<file path="src/rtl/usr_pkg.sv">
// Shared definitions for the universal shift register: manual mode encoding
// and burst FSM state type.
package usr_pkg;

    localparam logic [1:0] MODE_HOLD = 2'b00;
    localparam logic [1:0] MODE_SHR  = 2'b01;
    localparam logic [1:0] MODE_SHL  = 2'b10;
    localparam logic [1:0] MODE_LOAD = 2'b11;

    typedef enum logic [1:0] {
        IDLE  = 2'b00,
        BURST = 2'b01,
        DONE  = 2'b10
    } state_t;

endpackage

</file>
<file path="src/rtl/usr_burst_fsm.sv">
// Burst controller: runs a Count-long series of right shifts from one Start
// pulse, then raises Done for one enabled cycle.
module usr_burst_fsm
    import usr_pkg::*;
#(
    parameter int CNT_W = 4
) (
    input  logic             clk,
    input  logic             rst_n,
    input  logic             en,
    input  logic             start,
    input  logic [CNT_W-1:0] count,
    output logic             shr,
    output logic             ovr,
    output logic             busy,
    output logic             done
);

    state_t           state, state_nxt;
    logic [CNT_W-1:0] cnt, cnt_nxt;
    logic             busy_nxt, done_nxt;

    always_comb begin
        state_nxt = state;
        cnt_nxt   = cnt;
        busy_nxt  = busy;
        done_nxt  = done;
        case (state)
            IDLE: begin
                busy_nxt = 1'b0;
                done_nxt = 1'b0;
                if (start) begin
                    if (count != '0) begin
                        state_nxt = BURST;
                        cnt_nxt   = count;
                        busy_nxt  = 1'b1;
                    end else begin
                        state_nxt = DONE;
                        done_nxt  = 1'b1;
                    end
                end
            end
            BURST: begin
                cnt_nxt = cnt - 1'b1;
                // Last shift happens on this edge when one step remains.
                if (cnt <= 1) begin
                    cnt_nxt   = '0;
                    state_nxt = DONE;
                    busy_nxt  = 1'b0;
                    done_nxt  = 1'b1;
                end
            end
            DONE: begin
                state_nxt = IDLE;
                busy_nxt  = 1'b0;
                done_nxt  = 1'b0;
            end
            default: begin
                state_nxt = IDLE;
                cnt_nxt   = '0;
                busy_nxt  = 1'b0;
                done_nxt  = 1'b0;
            end
        endcase
    end

    always_ff @(posedge clk) begin
        if (!rst_n) begin
            state <= IDLE;
            cnt   <= '0;
            busy  <= 1'b0;
            done  <= 1'b0;
        end else if (en) begin
            state <= state_nxt;
            cnt   <= cnt_nxt;
            busy  <= busy_nxt;
            done  <= done_nxt;
        end
    end

    // Mode is masked on the Start edge and throughout BURST and DONE.
    assign shr = en && (state == BURST);
    assign ovr = (state != IDLE) || start;

endmodule

</file>
<file path="src/rtl/univ_shift_reg.sv">
// Universal shift register (hold / shift right / shift left / load) with an
// autonomous right-shift burst. Define USR_ROTATE_EN to make bursts rotate.
module univ_shift_reg
    import usr_pkg::*;
#(
    parameter int WIDTH = 8,
    parameter int CNT_W = $clog2(WIDTH) + 1
) (
    input  logic             Clk,
    input  logic             _Reset,
    input  logic             En,
    input  logic [1:0]       Mode,
    input  logic [WIDTH-1:0] D,
    input  logic             SinL,
    input  logic             SinR,
    input  logic             Start,
    input  logic [CNT_W-1:0] Count,
    output logic [WIDTH-1:0] Q,
    output logic             SoutR,
    output logic             SoutL,
    output logic             Busy,
    output logic             Done
);

    logic             burst_shr;
    logic             mode_ovr;
    logic [WIDTH-1:0] q_nxt;
    logic             burst_fill;

    usr_burst_fsm #(
        .CNT_W (CNT_W)
    ) u_fsm (
        .clk   (Clk),
        .rst_n (_Reset),
        .en    (En),
        .start (Start),
        .count (Count),
        .shr   (burst_shr),
        .ovr   (mode_ovr),
        .busy  (Busy),
        .done  (Done)
    );

`ifdef USR_ROTATE_EN
    assign burst_fill = Q[0];
`else
    assign burst_fill = SinL;
`endif

    always_comb begin
        q_nxt = Q;
        if (burst_shr) begin
            q_nxt = {burst_fill, Q[WIDTH-1:1]};
        end else if (!mode_ovr) begin
            case (Mode)
                MODE_SHR:  q_nxt = {SinL, Q[WIDTH-1:1]};
                MODE_SHL:  q_nxt = {Q[WIDTH-2:0], SinR};
                MODE_LOAD: q_nxt = D;
                default:   q_nxt = Q;
            endcase
        end
    end

    always_ff @(posedge Clk) begin
        if (!_Reset) begin
            Q <= '0;
        end else if (En) begin
            Q <= q_nxt;
        end
    end

    assign SoutR = Q[0];
    assign SoutL = Q[WIDTH-1];

endmodule

</file>
<file path="config.mk">
export PLATFORM = ihp-sg13g2
export DESIGN_NAME = univ_shift_reg
export DESIGN_NICKNAME = d
export VERILOG_FILES = /design/src/rtl/usr_pkg.sv /design/src/rtl/usr_burst_fsm.sv /design/src/rtl/univ_shift_reg.sv
export SDC_FILE = /design/constraint.sdc
export NUM_CORES = 1
export LEC_CHECK = 0
export BUFFER_PORTS_ARGS = -buffer_cell sg13g2_buf_2
export CAP_MARGIN = 20
export CELL_PAD_IN_SITES_DETAIL_PLACEMENT = 0
export CELL_PAD_IN_SITES_GLOBAL_PLACEMENT = 1
export CORE_MARGIN = 25
export CORE_UTILIZATION = 45
export DETAILED_ROUTE_END_ITERATION = 10
export PLACE_DENSITY = 0.93
export SLEW_MARGIN = 20
export SYNTH_ARGS = -nofsm -noshare
export SYNTH_HDL_FRONTEND = slang
export SYNTH_SLANG_ARGS = --single-unit
</file>
<file path="constraint.sdc">
create_clock -name Clk -period 2.4 [get_ports Clk]
set_input_delay 0.48 -clock Clk [delete_from_list [all_inputs] [get_ports Clk]]
set_output_delay 0.48 -clock Clk [all_outputs]
set_load 0.005 [all_outputs]
</file>
; After elaboration in Yosys (flattened, before gate mapping)
; Index checks and enable logic that the tools add are counted.
[word_totals]
reg_bits = 16
input_bits = 20
[classes]
n_reduce_logical = 10
n_eq_ne = 9
bitwise_logic = 1
n_mux = 19
n_lt_le_gt_ge = 1
n_addsub = 1
[ops]
columns = operator, count
row1 = $pmux 8 s3, 1
row2 = $mux 8, 2
row3 = $mux 4, 3
row4 = $pmux 4 s3, 1
row5 = $reduce_bool 4->1, 2
row6 = $eq 2x2->1 const B, 3
row7 = $mux 1, 6
row8 = $mux 2, 3
row9 = $reduce_and 3->1, 2
row10 = $eq 2x1->1 const B, 2
row11 = $le 4x1->1 const B, 1
row12 = $ne 2x1->1 const B, 2
row13 = $ne 2x2->1 const B, 2
row14 = $pmux 1 s2, 2
row15 = $pmux 2 s2, 1
row16 = $reduce_and 4->1, 1
row17 = $sub 4x1->4 const B, 1
row18 = $logic_not 2->1, 1
row19 = $reduce_and 2->1, 1
row20 = $reduce_bool 2->1, 1
row21 = $logic_and 1x1->1, 1
row22 = $logic_or 1x1->1, 1
row23 = $not 1->1, 1

; Depth between registers and ports, before layout
; Gate-level depths: netlist (run 1).
[depth]
ltp_word = 4
mapped_depth = 7
ltp_nobuf = 4

; By module
; A second synthesis (run 1) with hierarchy kept.
[hier_totals]
hier_cells = 122
area_unflattened_um2 = 1997.5
[modules_own_cells]
columns = mod, area_each_um2, cells_per_inst, n_inst, seq_area_each_um2
row1 = univ_shift_reg, 1065.1, 60, 1, 391.9
row2 = usr_burst_fsm, 932.5, 62, 1, 391.9

; Worst setup path before layout (run 1)
; No wires, ideal clock.
[synth_path]
path_kind = in2reg
from = in Mode[0]
to = reg Q[2]
stages = 7
setup_ns = 0.116
required_ns = 2.284
arrival_time_ns = 1.069
path_slack_ns = 1.215
path_cell_list = buf_16 > nor2_2 > o21ai_1 > buf_4 > and3_1 > buf_8 > a21o_1
[synth_via]
elab_chain_cells = 4
elab_cells_between_ends = 8
cone_classes = eq/ne (3) / mux (3) / reduce/logical (2)
[synth_lines]
columns = item, line_no
row1 = start: declaration, univ_shift_reg.sv:12  ; input logic [1:0] Mode,
row2 = $eq 2x2->1 or $eq 2x1->1 (tied branches), univ_shift_reg.sv:55  ; case (Mode)
row3 = $pmux 8 s3, univ_shift_reg.sv:55
row4 = $mux 8, univ_shift_reg.sv:54  ; end else if (!mode_ovr) begin
row5 = $mux 8, univ_shift_reg.sv:52  ; if (burst_shr) begin
row6 = end signal: assignment, univ_shift_reg.sv:68  ; Q <= q_nxt;
row7 = end: declaration, univ_shift_reg.sv:18  ; output logic [WIDTH-1:0] Q,
; Several ways; a longest one is shown, not always the timed one. The select of a mux whose other input is x is not followed.
; A chain may end at the register's enable or synchronous reset.

; Worst setup path in the final report (run 1)
[layout_path]
from = in En
to = reg Q[6]
[layout_via]
elab_chain_cells = 3
elab_cells_between_ends = 5
cone_classes = eq/ne (1) / mux (1) / reduce/logical (3)
[layout_lines]
columns = item, line_no
row1 = start: declaration, univ_shift_reg.sv:11  ; input logic En,
row2 = $logic_and 1x1->1, usr_burst_fsm.sv:82  ; assign shr = en && (state == BURST);
row3 = $reduce_bool 4->1 (no line) or $ne 2x2->1 (tied branches), n/a
row4 = $reduce_and 3->1 (no line), n/a
; Several ways; a longest one is shown, not always the timed one.

==> results of run 1 <==
area by class of cell:
type	instances	share of cell area, %
inverters	3	0.774
multi-input cells	94	45.0
clock buffers	5	1.93
flip-flops and latches	16	33.4
repair buffers	37	13.9
tie cells	16	4.95
worst max path at each step:
stage	start	slack, ps	depth (start not counted)	end
after floorplan	Mode[0]	1210	7	Q[2]
after global placement	En	860	5	Q[0]
after detailed placement	En	760	5	Q[6]
after CTS	En	950	5	Q[6]
final	En	950	5	Q[6]
after global routing	En	920	5	Q[6]
logic make-up after synthesis:
| family | Yosys count |
|---|---|
| flops | 16 |
| compound gates | 37 |
| simple gates | 41 |
| other cells | 1 |
| buf+inv | 13 |
| mux | 16 |
worst max-delay path, delay by kind of cell:
family | cells | cell delay [ps]
buf+inv | 2 | 130
compound gates | 2 | 620
mux | 1 | 290
registers in the layout, summed over array words and instances, names as in the netlist:
register,count
Q,8
u_fsm.cnt,4
u_fsm.state,2
u_fsm.done,1
u_fsm.busy,1
layer usage:
metal   up-vias  share of wire (%)  global-route usage, %
Metal5        -                  0                      0
Metal4        0                2.6                      0
Metal3       25                 41                   6.63
Metal2      448                 56                   11.9
Metal1      519                  -                      -
metrics by stage:
stage | cell area (um2) | utilization [%] | total power [mW]
2_1_floorplan | 2130 | - | 0.444
3_3_place_gp | 2300 | 54.0 | 0.464
3_5_place_dp | 2300 | 54.0 | 0.467
4_1_cts | 2340 | 55.1 | 0.564
5_1_grt | 2340 | 55.1 | 0.587
6_report | 2340 | 55.1 | 0.561
placed cells by master (no fill, tap or decap):
master / Yosys / final
buf_2: 1 / 36
nand2_1: 17 / 17
dfrbpq_1: 16 / 16
tiehi: 1 / 16
a21oi_1: 14 / 14
o21ai_1: 11 / 11
a21o_1: 10 / 10
mux2_2: 8 / 8
mux2_1: 8 / 8
buf_1: 5 / 6
nor2b_1: 5 / 5
or2_1: 3 / 3
nand2b_1: 3 / 3
nor2_2: 2 / 2
inv_1: 2 / 2
a22oi_1: 2 / 2
nor3_1: 2 / 2
nand4_1: 2 / 2
inv_2: 1 / 1
nor2_1: 1 / 1
nor4_2: 1 / 1
nand3b_1: 1 / 1
or3_1: 1 / 1
nand3_1: 1 / 1
nand2b_2: 1 / 1
and3_1: 1 / 1
power by group through the flow:
stage                     Clock (mW)  Combinational (mW)  Sequential [mW]
after floorplan                    0              0.0607            0.384
after global placement             0              0.0789            0.385
after detailed placement           0              0.0819            0.385
after CTS                      0.101              0.0823            0.380
after global routing           0.115              0.0913            0.381
final                         0.0988              0.0822            0.380
==> reports/metrics.cfg, run 1 <==
[run_status]
status = complete, no violations

[place]
place_congestion = 0.527
io_buffer_count = 31
hpwlAfterDp_um = 3450
dp_slack_ps = 757
place_inst = 166

[yosys]
yosys_warnings = 1
yosys.area_share.simple_pct = 18.6
netlist_instances = 124
yosysMostFrequentCell = nand2_1
synth_area_mm2 = 0.00202
ys_seq_area_share_pct = 38.9
synth_compound_area_share_pct = 18.6
netlist.area_leader.share_pct = 38.9
avgSynthCellArea_um2 = 16.3
synth.distinct_cells = 29
synth_top_flop_cell = dfrbpq_1
synth_xor_area_share_pct = 0
yosysTopAreaCell = dfrbpq_1
ys_ff_latch = 16
synth_comb_area_leader = simple AND/OR/NAND/NOR gates
synthTopCellsByCount = 17 x nand2_1, 16 x dfrbpq_1, 14 x a21oi_1
muxShareOfSynthArea_pct = 15.1
synth_area_leaders = dfrbpq_1 39%, mux2_2 7.9%, mux2_1 7.2%

[die]
die-area_mm2 = 0.0137
die_w_um = 117
start_util_pct = 47.4
core_mm2 = 0.00426
die_y_um = 117
io_pins = 32
tap_cells = 0
rows = 17

[sta]
fmax_ghz = 0.689
rsz0062_at_grt = false
worst_pin_slew_ps = 608
period_needed_ps = 1450
hold_viol_final = 0
fin_crit_sh_pct = 60.5
layout_setup_ws_ps = 949
slew_violations = 0
fin_skew_ps = 5.01
setup_viol = 0
fin_setup_tns_ps = 0
max-slew-margin-rel_pct = 75.8
drv_fanout = 0
holdWs_ps = 306

[routing]
viasPerCell = 5.80
dr_wl_metal4_um = 110
via_count = 992
drt-total-wl_um = 4200
wl_metal2_um = 2350
metal3WireLength_um = 1740
drc = 0
wl_per_cell_um = 24.5
ant_nets = 0
drt-initial-drc-count = 88
firstDrtPassIters = 4

[pwr]
clkPwrFrac_pct = 17.6
p_seq_share_pct = 67.7
switching_share_pct = 18.7
p_int_mw = 0.456
p_comb_share_pct = 14.6
p_leak_nw = 128
switching_power_mw = 0.105
ir_worst_vdd_uv = 2520
power_density_mw_per_mm2 = 239

[global_route]
overflow = 0
grt_first_pass_wirelength_um = 6710
grt_use_total_pct = 4.49
grt_antenna_before_repair = 0
grt_max_degree = 9
grt_pass1_vias = 1037

[setup_path]
cp_slowest_cell = o21ai_1
start_kind = input port
critPathMaxStageDelay_ps = 490
worstRegToRegCells = 4
critPathRequiredTime_ps = 2470
r2r_end = Q[6]
worstSetupEndpointType = flop
path_cells = buf_2 -> inv_2 -> o21ai_1 -> mux2_1 -> a21o_1
critPathKind = input port to flop
r2r_start = u_fsm.state[1]
reg2reg_slack_ps = 1020
crit_fanout = 8
worstPathArrival_ps = 1520

[clock_tree]
clock_sinks = 16
cts_buffers = 5
htreeDepth = 2
cts-root-buf = buf_2
cts_resized = 0
cts.path.max_buffers = 2
clk_pin_slew_ps = 50
cts_setup_buffers = 0
postCtsHoldBufs = 0
insertion_delay_ps = 180
cts_tree = done

[layout]
nFillCells = 253
final_cells = 171
layout.nets = 193
syn_to_final_growth_pct = 16.2
layout.area.seq_um2 = 784
antenna_cells = 0
multi_input_area_mm2 = 0.00106
drive_gt1_share_pct = 28.7

[worst_hold_path]
hp-class = flop to flop
hold_end = u_fsm.busy
hp-start = u_fsm.busy
min_path_cells = 2

[flow_run]
drv_cap = 0

Note: power is estimated with default switching activity, not from simulation.
==> run 2, diff against run 1 <==
- CORE_UTILIZATION: 45 -> 38
- PLACE_DENSITY: 0.93 -> 0.84
- clock period: 2.4 -> 1.2 ns (I/O delays scaled with it)
==> reports/metrics.cfg, run 2 (synthesis results as in run 1) <==
[flow_run]
drv_cap = 0

[layout]
largest_register_ffs = 8
top_register = Q
layout.nets = 195
drive_gt1_share_pct = 28.9
antenna_cells = 0
mostFrequentLayoutCell = buf_2
syn_to_final_growth_pct = 18.3
top_regs = Q: 8 flops, u_fsm.cnt: 4 flops, u_fsm.state: 2 flops
mostFrequentLayoutCells = 32 x buf_2, 17 x nand2_1, 16 x dfrbpq_1, 16 x tiehi, 14 x a21oi_1
utilization_pct = 48.7

[worst_hold_path]
hp-class = input port to flop

[clock_tree]
cts_buffers = 5
insertion_delay_ps = 180
cts_tree = done
cts-root-buf = buf_4
clk_pin_slew_ps = 40
clock_sinks = 16
htreeDepth = 2
cts_resized = 0
cts.path.max_buffers = 2
postCtsHoldBufs = 0
cts_setup_buffers = 0

[place]
place_congestion = 0.485
io_buffer_count = 31
hpwlAfterDp_um = 3360

[setup_path]
worstPathArrival_ps = 1110
r2r_end = Q[3]
worstSetupEndpointType = flop
critPathKind = flop to flop
critPathMaxStageDelay_ps = 230
path_cells = nand2b_2 -> o21ai_1 -> buf_2 -> mux2_1 -> a21o_1
start_kind = flop
worstRegToRegCells = 5
critPathRequiredTime_ps = 1270
r2r_start = u_fsm.state[1]
crit_fanout = 8
endpoint = Q[3]
cp_slowest_cell = dfrbpq_1
reg2reg_slack_ps = 160
crit_start = u_fsm.state[1]

[die]
die_y_um = 123
die-area_mm2 = 0.0151
start_util_pct = 41.2
core_mm2 = 0.00490
io_pins = 32
tap_cells = 0
rows = 18
die_w_um = 123

[pwr]
power_mw = 1.20
power_density_mw_per_mm2 = 503
ir_worst_vdd_uv = 2420
p_leak_nw = 164

[sta]
slew_violations = 0
rsz0062_at_grt = false
setup_viol = 0
worst_pin_slew_ps = 262
fin_skew_ps = 5.52
fmax_ghz = 0.964
fin_setup_tns_ps = 0
fin_crit_sh_pct = 86.4
period_needed_ps = 1040
hold_viol_final = 0
max-slew-margin-rel_pct = 89.5
drv_fanout = 0

[routing]
ant_nets = 0
firstDrtPassIters = 4
drt-initial-drc-count = 83
drt-total-wl_um = 4130
viasPerCell = 5.45
drc = 0
via_count = 942
wl_per_cell_um = 23.9

[global_route]
grt_first_pass_wirelength_um = 6720
grt_pass1_vias = 1024
grt_antenna_before_repair = 0
grt_use_total_pct = 4.02
grt_max_degree = 9
overflow = 0

[run_status]
status = complete, no violations

[run 2: changes by cell type in the layout (fill, tap and decap cells not counted)]
cell and change:
buf_1 +1, buf_2 -4, buf_4 +5
[run 2: worst min-delay path by stage]
stage,startpoint,endpoint,cells after the start,slack [ps]
detailed placement,u_fsm.busy,u_fsm.busy,2,310
global placement,u_fsm.busy,u_fsm.busy,2,300
finish,En,u_fsm.done,2,240
CTS,En,u_fsm.done,2,230
global route,En,u_fsm.done,2,240
floorplan,u_fsm.cnt[0],u_fsm.cnt[0],2,290
[run 2: layout make-up]
cell class	count	area [um2]
clock buffer	5	72.6
fill	316	2510
inverter	3	18.1
multi-input combinational	94	1060
sequential	16	784
tie	16	116
timing repair buffer	39	341
[run 2: power by group]
group	internal [mW]	switching [mW]
Sequential	0.750	0.0139
Combinational	0.0831	0.0789
Clock	0.153	0.123
[run 2: critical path: cells and delay by family (launching register included)]
kind | cells | cell delay, ps
AOI/OAI and AO/OA | 2 | 200
buffers and inverters | 1 | 160
DFF | 1 | 230
muxes | 1 | 190
and+or+nand+nor | 1 | 140
[run 2: layer usage]
layer	wire length (um)	global-route usage, %
Metal3	1660	5.66
Metal4	52	0
Metal5	0	0
Metal2	2420	11.0
[run 2: through the flow]
stage / hold WS [ps] / cells / instance area (um2) / setup WS [ps]
floorplan: 289 / 139 / 2130 / 255
global placement: 299 / 168 / 2320 / 153
detailed placement: 307 / 168 / 2320 / 144
CTS: 234 / 173 / 2390 / 162
global route: 236 / 173 / 2390 / 97.7
finish: 238 / 173 / 2390 / 163
